**config.mk**
```make
export PLATFORM = ihp-sg13g2
export DESIGN_NAME = controle_turno
export DESIGN_NICKNAME = d
export VERILOG_FILES = /design/src/rtl/controle_turno_pkg.sv /design/src/rtl/controle_turno_placar.sv /design/src/rtl/controle_turno.sv
export SDC_FILE = /design/constraint.sdc
export NUM_CORES = 1
export LEC_CHECK = 0
export ABC_AREA = 1
export BUFFER_PORTS_ARGS = -buffer_cell sg13g2_buf_2
export CAP_MARGIN = 10
export CORE_AREA = 25 25 108 111
export DETAILED_ROUTE_END_ITERATION = 10
export DIE_AREA = 0 0 133 136
export GPL_TIMING_DRIVEN = 0
export PLACE_DENSITY = 0.73
export REMOVE_ABC_BUFFERS = 1
export SYNTH_ARGS = -nofsm -noshare
export SYNTH_HDL_FRONTEND = slang
export SYNTH_SLANG_ARGS = --single-unit
```
**constraint.sdc**
```tcl
create_clock -name clk -period 2.75 [get_ports clk]
set_input_delay 0 -clock clk [delete_from_list [all_inputs] [get_ports clk]]
set_output_delay 0 -clock clk [all_outputs]
set_load 0.01 [all_outputs]
```
**src/rtl/controle_turno_pkg.sv**
```systemverilog
// Shared definitions for the naval-battle turn sequencer: FSM state encoding,
// default game constants and datapath widths.
package controle_turno_pkg;

  typedef enum logic [1:0] {
    OCIOSO    = 2'd0,
    VERIFICA  = 2'd1,
    RESULTADO = 2'd2,
    FIM       = 2'd3
  } estado_t;

  localparam int TOTAL_PECAS_DEF = 17;
  localparam int COORD_MAX_DEF   = 9;
  localparam int TIMEOUT_DEF     = 16;

  localparam int ACERTO_W = 5;
  localparam int COORD_W  = 4;

endpackage

```
**src/rtl/controle_turno_placar.sv**
```systemverilog
// Score keeper: one saturating hit counter per player, plus the end-of-game
// detection that latches the winner when a fleet is fully sunk.
module controle_turno_placar
  import controle_turno_pkg::*;
#(
  parameter int TOTAL_PECAS = TOTAL_PECAS_DEF
) (
  input  logic                clk,
  input  logic                reset_n,
  input  logic                incremento,
  input  logic                atirador,
  output logic [ACERTO_W-1:0] acertos_p1,
  output logic [ACERTO_W-1:0] acertos_p2,
  output logic                completa,
  output logic                fim,
  output logic                vencedor
);

  logic [ACERTO_W-1:0] atual;

  // completa flags that the pending increment is the one that sinks the last cell,
  // so the sequencer can branch to FIM in the same cycle.
  always_comb begin
    atual    = atirador ? acertos_p2 : acertos_p1;
    completa = incremento && (atual == ACERTO_W'(TOTAL_PECAS - 1));
  end

  always_ff @(posedge clk) begin
    if (!reset_n) begin
      acertos_p1 <= '0;
      acertos_p2 <= '0;
      fim        <= 1'b0;
      vencedor   <= 1'b0;
    end else begin
      if (incremento && (atual != ACERTO_W'(TOTAL_PECAS))) begin
        if (atirador) begin
          acertos_p2 <= acertos_p2 + ACERTO_W'(1);
        end else begin
          acertos_p1 <= acertos_p1 + ACERTO_W'(1);
        end
      end
      if (completa && !fim) begin
        fim      <= 1'b1;
        vencedor <= atirador;
      end
    end
  end

endmodule

```
**src/rtl/controle_turno.sv**
```systemverilog
// Turn sequencer: validates shots, drives the collision checker, scores hits and
// decides the next shooter. REPETE_ACERTO_EN lets a player keep the turn after a hit.
module controle_turno
  import controle_turno_pkg::*;
#(
  parameter int TOTAL_PECAS = TOTAL_PECAS_DEF,
  parameter int COORD_MAX   = COORD_MAX_DEF,
  parameter int TIMEOUT     = TIMEOUT_DEF
) (
  input  logic                clk,
  input  logic                reset_n,
  input  logic                tiro_valido,
  input  logic [COORD_W-1:0]  x,
  input  logic [COORD_W-1:0]  y,
  output logic                tiro_aceito,
  output logic                tiro_invalido,
  output logic                col_enable,
  output logic [COORD_W-1:0]  col_x,
  output logic [COORD_W-1:0]  col_y,
  output logic                col_jogador,
  input  logic                col_ready,
  input  logic                col_hit,
  output logic                jogador_atual,
  output logic                resultado_valido,
  output logic                resultado_hit,
  output logic [ACERTO_W-1:0] acertos_p1,
  output logic [ACERTO_W-1:0] acertos_p2,
  output logic                fim_jogo,
  output logic                vencedor
);

  localparam int CNT_W = $clog2(TIMEOUT + 2);

  estado_t          estado;
  estado_t          estado_prox;
  logic [CNT_W-1:0] cnt;
  logic             hit_reg;
  logic             aceita;
  logic             rejeita;
  logic             pronto;
  logic             expirou;
  logic             completa;

  assign col_enable       = (estado == VERIFICA);
  assign resultado_valido = (estado == RESULTADO);
  assign resultado_hit    = resultado_valido && hit_reg;

  // The checker keeps ready asserted from the previous shot, so it only counts
  // once the timeout counter has moved past the first VERIFICA cycle.
  always_comb begin
    estado_prox = estado;
    aceita      = 1'b0;
    rejeita     = 1'b0;
    pronto      = 1'b0;
    expirou     = 1'b0;
    case (estado)
      OCIOSO: begin
        if (tiro_valido) begin
          if ((x > COORD_W'(COORD_MAX)) || (y > COORD_W'(COORD_MAX))) begin
            rejeita = 1'b1;
          end else begin
            aceita      = 1'b1;
            estado_prox = VERIFICA;
          end
        end
      end
      VERIFICA: begin
        pronto  = col_ready && (cnt != '0);
        expirou = (cnt == CNT_W'(TIMEOUT));
        if (pronto || expirou) begin
          estado_prox = RESULTADO;
        end
      end
      RESULTADO: begin
        estado_prox = completa ? FIM : OCIOSO;
      end
      FIM: begin
        estado_prox = FIM;
      end
      default: begin
        estado_prox = OCIOSO;
      end
    endcase
  end

  always_ff @(posedge clk) begin
    if (!reset_n) begin
      estado        <= OCIOSO;
      tiro_aceito   <= 1'b0;
      tiro_invalido <= 1'b0;
      col_x         <= '0;
      col_y         <= '0;
      col_jogador   <= 1'b0;
      cnt           <= '0;
      hit_reg       <= 1'b0;
      jogador_atual <= 1'b0;
    end else begin
      estado        <= estado_prox;
      tiro_aceito   <= aceita;
      tiro_invalido <= rejeita;
      if (aceita) begin
        col_x       <= x;
        col_y       <= y;
        col_jogador <= ~jogador_atual;
        cnt         <= '0;
        hit_reg     <= 1'b0;
      end else if (estado == VERIFICA) begin
        cnt <= cnt + CNT_W'(1);
        if (pronto) begin
          hit_reg <= col_hit;
        end
      end
      // Turn rule; the winner keeps the turn once the game ends.
      if ((estado == RESULTADO) && !completa) begin
`ifdef REPETE_ACERTO_EN
        if (!hit_reg) begin
          jogador_atual <= ~jogador_atual;
        end
`else
        jogador_atual <= ~jogador_atual;
`endif
      end
    end
  end

  controle_turno_placar #(
    .TOTAL_PECAS (TOTAL_PECAS)
  ) u_placar (
    .clk        (clk),
    .reset_n    (reset_n),
    .incremento (resultado_hit),
    .atirador   (jogador_atual),
    .acertos_p1 (acertos_p1),
    .acertos_p2 (acertos_p2),
    .completa   (completa),
    .fim        (fim_jogo),
    .vencedor   (vencedor)
  );

endmodule

```
**ihp-sg13g2_excerpts/config.mk**
```make
# From ihp-sg13g2/config.mk (excerpt)
# A value set with ?= is a default, which the design's own settings replace.
export DONT_USE_CELLS += \
sg13g2_lgcp_1 \
sg13g2_sighold \
sg13g2_slgcp_1 \
sg13g2_dfrbp_2
export CORE_MARGIN ?= 17.5
export PLACE_DENSITY ?= 0.65
export MIN_ROUTING_LAYER    ?= Metal2
export MAX_ROUTING_LAYER    ?= Metal5
```
**ihp-sg13g2_excerpts/tech.lef**
```lef
# From ihp-sg13g2/lef/sg13g2_tech.lef (excerpt)
LAYER Metal1
  TYPE ROUTING ;
  DIRECTION HORIZONTAL ;
  PITCH 0.42 ;
  WIDTH 0.16 ;
END Metal1
LAYER Metal2
  TYPE ROUTING ;
  DIRECTION VERTICAL ;
  PITCH 0.48 ;
  WIDTH 0.20 ;
END Metal2
LAYER Metal3
  TYPE ROUTING ;
  DIRECTION HORIZONTAL ;
  PITCH 0.42 ;
  WIDTH 0.20 ;
END Metal3
LAYER Metal4
  TYPE ROUTING ;
  DIRECTION VERTICAL ;
  PITCH 0.48 ;
  WIDTH 0.20 ;
END Metal4
LAYER Metal5
  TYPE ROUTING ;
  DIRECTION HORIZONTAL ;
  PITCH 0.42 ;
  WIDTH 0.20 ;
END Metal5
# From ihp-sg13g2/lef/sg13g2_stdcell.lef (excerpt)
SITE CoreSite
  CLASS CORE ;
  SIZE 0.48 BY 3.78 ;
END CoreSite
```
**ihp-sg13g2_excerpts/setRC.tcl**
```tcl
# From ihp-sg13g2/setRC.tcl (excerpt)
# kohm/um and pF/um, for estimates until the routed wires are extracted.
set_layer_rc -layer Metal2 -resistance 2.53519E-03 -capacitance 1.69121E-04
set_layer_rc -layer Metal3 -resistance 1.54329E-03 -capacitance 1.82832E-04
set_layer_rc -layer Metal4 -resistance 6.31424E-04 -capacitance 1.66454E-04
set_layer_rc -layer Metal5 -resistance 6.84051E-04 -capacitance 8.57431E-05
set_wire_rc -signal -resistance 2.07259E-03 -capacitance 1.73072E-04
set_wire_rc -clock -resistance 2.48603E-03 -capacitance 1.44812E-04
```
**ihp-sg13g2_excerpts/cells.lib**
```liberty
/* Parts of the Liberty data used for synthesis and timing (excerpt, values as in the source). It
   holds, for a selection of cell families, the type with the most total area after synthesis. Some
   cells of the worst setup path after synthesis are included. Some of that path's arcs have their
   delay table, in full. Everything else is left out. */
/* ihp-sg13g2/lib/sg13g2_stdcell_typ_1p20V_25C.lib */
library (sg13g2_stdcell_typ_1p20V_25C) {
  delay_model : table_lookup;
  capacitive_load_unit (1,pf);
  leakage_power_unit : "1pW";
  time_unit : "1ns";
  voltage_unit : "1V";
  nom_temperature : 25;
  nom_voltage : 1.2;
  operating_conditions (sg13g2_stdcell_typ_1p20V_25C) {
    process : 1;
    temperature : 25;
    voltage : 1.2;
  }
  lu_table_template (TIMING_DELAY_7x7ds1) {
    variable_1 : input_net_transition;
    variable_2 : total_output_net_capacitance;
  }
  cell (sg13g2_dfrbpq_1) {
    area : 48.9888;
    cell_leakage_power : 510.516;
    pin (Q) {
      direction : "output";
      function : "IQ";
      timing () {
        related_pin : "CLK";
        timing_sense : non_unate;
        timing_type : rising_edge;
        cell_rise (TIMING_DELAY_7x7ds1) {
          index_1 ("0.0186, 0.0966, 0.174, 0.3294, 0.6408, 1.263, 2.5074");
          index_2 ("0.001, 0.0234, 0.039, 0.0648, 0.108, 0.18, 0.3");
          values ( \
            "0.156312, 0.221556, 0.264872, 0.336742, 0.456284, 0.655461, 0.98727", \
            "0.193883, 0.259702, 0.303134, 0.374646, 0.494267, 0.693571, 1.02603", \
            "0.219552, 0.28525, 0.328671, 0.400172, 0.519756, 0.718981, 1.05283", \
            "0.258003, 0.323679, 0.367198, 0.438686, 0.558207, 0.75734, 1.0894", \
            "0.313349, 0.378983, 0.422406, 0.494019, 0.613563, 0.812697, 1.14462", \
            "0.389671, 0.455303, 0.498808, 0.570266, 0.689911, 0.889149, 1.22102", \
            "0.492522, 0.55849, 0.601935, 0.673454, 0.793027, 0.992345, 1.32417" \
          );
        }
      }
    }
    pin (CLK) {
      direction : "input";
      capacitance : 0.00276968;
    }
    pin (D) {
      direction : "input";
      capacitance : 0.00141962;
    }
    pin (RESET_B) {
      direction : "input";
      capacitance : 0.00508666;
    }
    ff (IQ,IQN) {
      clear : "RESET_B'";
      clocked_on : "CLK";
      next_state : "D";
    }
  }
  cell (sg13g2_inv_1) {
    area : 5.4432;
    cell_leakage_power : 63.0032;
    pin (Y) {
      direction : "output";
      function : "!(A)";
    }
    pin (A) {
      direction : "input";
      capacitance : 0.00286745;
    }
  }
  cell (sg13g2_nand2_1) {
    area : 7.2576;
    cell_leakage_power : 81.2456;
    pin (Y) {
      direction : "output";
      function : "!(A*B)";
    }
    pin (A) {
      direction : "input";
      capacitance : 0.00288593;
    }
    pin (B) {
      direction : "input";
      capacitance : 0.00297812;
    }
  }
  cell (sg13g2_nand2_2) {
    area : 10.8864;
    pin (Y) {
      direction : "output";
      function : "!(A*B)";
      timing () {
        related_pin : "A";
        timing_sense : negative_unate;
        timing_type : combinational;
        cell_fall (TIMING_DELAY_7x7ds1) {
          index_1 ("0.0186, 0.0966, 0.174, 0.3294, 0.6408, 1.263, 2.5074");
          index_2 ("0.001, 0.0468, 0.078, 0.1296, 0.216, 0.36, 0.6");
          values ( \
            "0.027759, 0.128487, 0.194985, 0.3049, 0.488909, 0.795165, 1.30555", \
            "0.0486642, 0.169885, 0.237191, 0.347275, 0.531201, 0.837848, 1.34838", \
            "0.0604594, 0.205843, 0.277278, 0.388975, 0.572965, 0.879277, 1.39052", \
            "0.0763355, 0.262417, 0.345925, 0.467489, 0.655471, 0.962134, 1.4726", \
            "0.099341, 0.346731, 0.452737, 0.598365, 0.809961, 1.12933, 1.64114", \
            "0.131764, 0.467953, 0.607116, 0.796369, 1.05556, 1.42464, 1.97195", \
            "0.178595, 0.631576, 0.82412, 1.07624, 1.41814, 1.88283, 2.53313" \
          );
        }
      }
    }
    pin (A) {
      direction : "input";
      capacitance : 0.00559162;
    }
    pin (B) {
      direction : "input";
      capacitance : 0.00571313;
    }
  }
  cell (sg13g2_nor2_1) {
    area : 7.2576;
    cell_leakage_power : 82.9235;
    pin (Y) {
      direction : "output";
      function : "!(A+B)";
    }
    pin (A) {
      direction : "input";
      capacitance : 0.00304068;
    }
    pin (B) {
      direction : "input";
      capacitance : 0.00291906;
    }
  }
}
```
---- The excerpt's cells in the synthesized netlist ----
instances and area
  cell type         number  area (um2)
  dfrbpq_1          32      1567.6
  nand2_1           32      232.2
  inv_1             25      136.1
  nor2_1            18      130.6
  nand2_2           7       76.2
  other types (20)  75      725.8
  all cells         189     2868.6

---- Slew, load and delay along the worst setup path after synthesis ----
No wires, ideal clock.
launch
  path type ............................... register to register
  launch clock arrival .................... 0.0000 ns
arcs
  cell type  timing arc  edge in and out  input slew (ns)  fanout  load (pF)  cell delay (ns)  output arrival (ns)
  dfrbpq_1   CLK -> Q    rise -> rise     0.0000           3       0.0229     0.2111           0.2111
  inv_4      A -> Y      rise -> fall     0.1014           1       0.0055     0.0367           0.2478
  nor2_2     B -> Y      fall -> rise     0.0242           4       0.0223     0.0984           0.3461
  nand2_2    A -> Y      rise -> fall     0.1105           3       0.0169     0.0943           0.4405
  inv_2      A -> Y      fall -> rise     0.0754           3       0.0162     0.0579           0.4983
  nand3_1    C -> Y      rise -> fall     0.0496           1       0.0055     0.0950           0.5933
  nand2_2    A -> Y      fall -> rise     0.0774           6       0.0204     0.0702           0.6635
  nand3_1    A -> Y      rise -> fall     0.0607           2       0.0059     0.0888           0.7523
  nand2_1    A -> Y      fall -> rise     0.0864           1       0.0030     0.0483           0.8006
  nor2_1     B -> Y      rise -> fall     0.0412           1       0.0014     0.0292           0.8298
at the end point
  data arrival time ....................... 0.8298 ns
  required time ........................... 2.6316 ns
  slack ................................... 1.8018 ns

==> out/results.txt <==
All-Layer GR Usage - 4.57%
WL final - 5540 µm
top cell type by total area after synthesis - dfrbpq_1
routability cong. - 0.489
Core Box Area - 6870 µm²
Final Non-Filler Cells - 282
Clock Skew - 5.31 ps
dpl cell area - 3460 µm²
CTS resizes - 0
CTS sink count - 32
initial antenna violation count - 0
Reg area - 1570 µm²
Detailed Route Iter0 Violations - 45
Critical Path Source - x[1]
Setup crit start kind - input port
area of the multi-input gates - 1100 µm²
CTS root buf - buf_4
largest cells by area after synthesis - dfrbpq_1 (55%), nand2_1 (8.1%), inv_1 (4.7%), nor2_1 (4.6%), a21oi_1 (4.4%)
PnR Total Power - 1.06 mW
Syn Area/Cell - 15.2 µm²
design area - 3770 µm²
Combinational Power Share - 13.2%
maximum buffer depth of the clock tree - 2
CP Class - in2reg
vias in the first global route - 1386
Crit Path Max Fanout - 8
sequential element share of the synthesized area - 54.6%
H-tree Lvls - 3
Taps Inserted - 0
fraction of layout cells with a size suffix above 1 - 24.5%
top-area cell type share of the netlist area - 54.6%
Vias/cell - 4.93
status - finished clean
die height - 136 µm
Post-Syn Instances - 189
clock power share - 21.3%
Net Sw Frac - 19.1%
Fin Setup TNS - 0 ps
worst reg2reg startpoint - estado[0]$_SDFFE_PN0P_
setup bufs post-CTS - 0
Worst slew margin - 93.1%
Largest regs - cnt x5, u_placar.acertos_p1 x5, u_placar.acertos_p2 x5
DRC violations left - 0
remaining global-route overflow - 0
Int Pwr - 0.855 mW
worst skew pair latency - 220 ps
Initial Util - 41.8%
highest clock rate - 798 MHz
max-slew violations - 0
# fillers - 401
Ys Warns - 1
Peak VDD IR - 2.59 mV
sequential share of power - 65.5%
Hold Crit Start - col_ready
Worst EP required - 2850 ps
# port buffers - 39
crit path time final - 1250 ps
Pwr per Cell Area - 280 nW/µm²
fin nets - 297
number of diodes - 0
TritonCTS clock tree - built
worst hold path type - in2reg
max cap viols - 0
max-fanout violation count - 0
Leak - 209 nW
DIE AREA - 18100 µm²
RSZ-0062 raised after global routing - no
Syn-to-layout area delta - 31.5%
commonest non-fill, non-tap cells in the layout - buf_2 (39), nand2_1 (32), dfrbpq_1 (32), tiehi (32), inv_1 (25)
CTS buffer count - 9
largest net degree at the start of global routing - 9
Unique masters post-synth - 25
Rows - 22
1st-pass router iterations - 4
dpl hpwl - 4180 µm
final hold violations - 0
wire length per cell - 19.7 µm
global-route wire length before repair - 8670 µm
clock slew at reported path FFs - 40 ps
Tightest Pin Transition - 172 ps
period utilisation layout - 45.6%
io pins - 40
cell area after synthesis - 2870 µm²
via count - 1390
hold slack - 47.8 ps
CP Capture Type - flop
DRT antenna net count - 0
Setup-failing EPs final - 0
commonest non-fill, non-tap cell in the layout - buf_2
placed insts - 262
Worst EP arrival - 1350 ps
Synth Register Bits - 32
DIE WIDTH - 133 µm
Psw - 0.202 mW
## Yosys cell counts (all sizes together)
master  instances
nor2b           2
nand3          13
o21ai          13
xnor2           2
nor2           25
nand3b          2
a21oi          14
nand2b          3
nor4            1
dfrbpq         32
inv            30
and3            2
nand2          39
nand4           1
nor3            5
and2            2
tiehi           1
buf             2
## power groups by stage
stage / clock network (mW) / registers [mW] / logic (mW)
4_1_cts: 0.233 / 0.692 / 0.140
6_report: 0.225 / 0.693 / 0.140
5_1_grt: 0.252 / 0.695 / 0.160
2_1_floorplan: 0 / 0.700 / 0.0795
3_5_place_dp: 0 / 0.699 / 0.129
3_3_place_gp: 0 / 0.699 / 0.125
## stage by stage
step | setup slack [ps] | utilization (%)
after global routing | 1430 | 54.9
after floorplan | 1800 | -
after detailed placement | 1640 | 50.4
final | 1500 | 54.9
after CTS | 1520 | 54.9
after global placement | 1680 | 49.9
## logic make-up after synthesis
kind of cell	count (synthesis)	share of synthesized area (%)
XOR/XNOR	2	1.01
flip-flops	32	54.6
AO/OA/AOI/OAI	27	8.54
other	1	0.253
AND/OR/NAND/NOR	95	28.7
buffers and inverters	32	6.89
## what timing repair did
action                     in CTS  in global routing
setup endpoints to repair       0                  0
hold endpoints to repair       10                  0
hold buffers                   11                  0
## worst paths after layout
path	to	slack [ps]	cells after the start
max	col_y[1]$_SDFFE_PN0P_	1500	9
min	hit_reg$_SDFFE_PP0P_	50	4
max reg2reg	hit_reg$_SDFFE_PP0P_	1600	5
min reg2reg	col_x[3]$_SDFFE_PN0P_	300	2
## per-layer routing
metal / track usage [%] / wire length (µm) / share of wire [%] / vias up
Metal1: - / - / - / 780
Metal5: 0 / 0 / 0 / -
Metal4: 0 / 99 / 1.8 / 0
Metal3: 6.35 / 2230 / 40 / 18
Metal2: 12.8 / 3220 / 58 / 592
## critical path, cell delays in order
cell           delay, ps
dlygate4sd3_1        380
buf_2                 90
o21ai_1              100
and2_2               130
nand3_1              120
nand2_2               50
buf_1                170
buf_1                210
o21ai_1               90
## area by class of cell
type	instances	area share, %
Clock buffer	9	3.46
Inverter	30	4.67
Multi-Input combinational cell	124	29.1
Sequential cell	32	41.6
Tie cell	32	6.16
Timing Repair Buffer	55	15.1
Note: power is estimated with default switching activity, not from simulation.
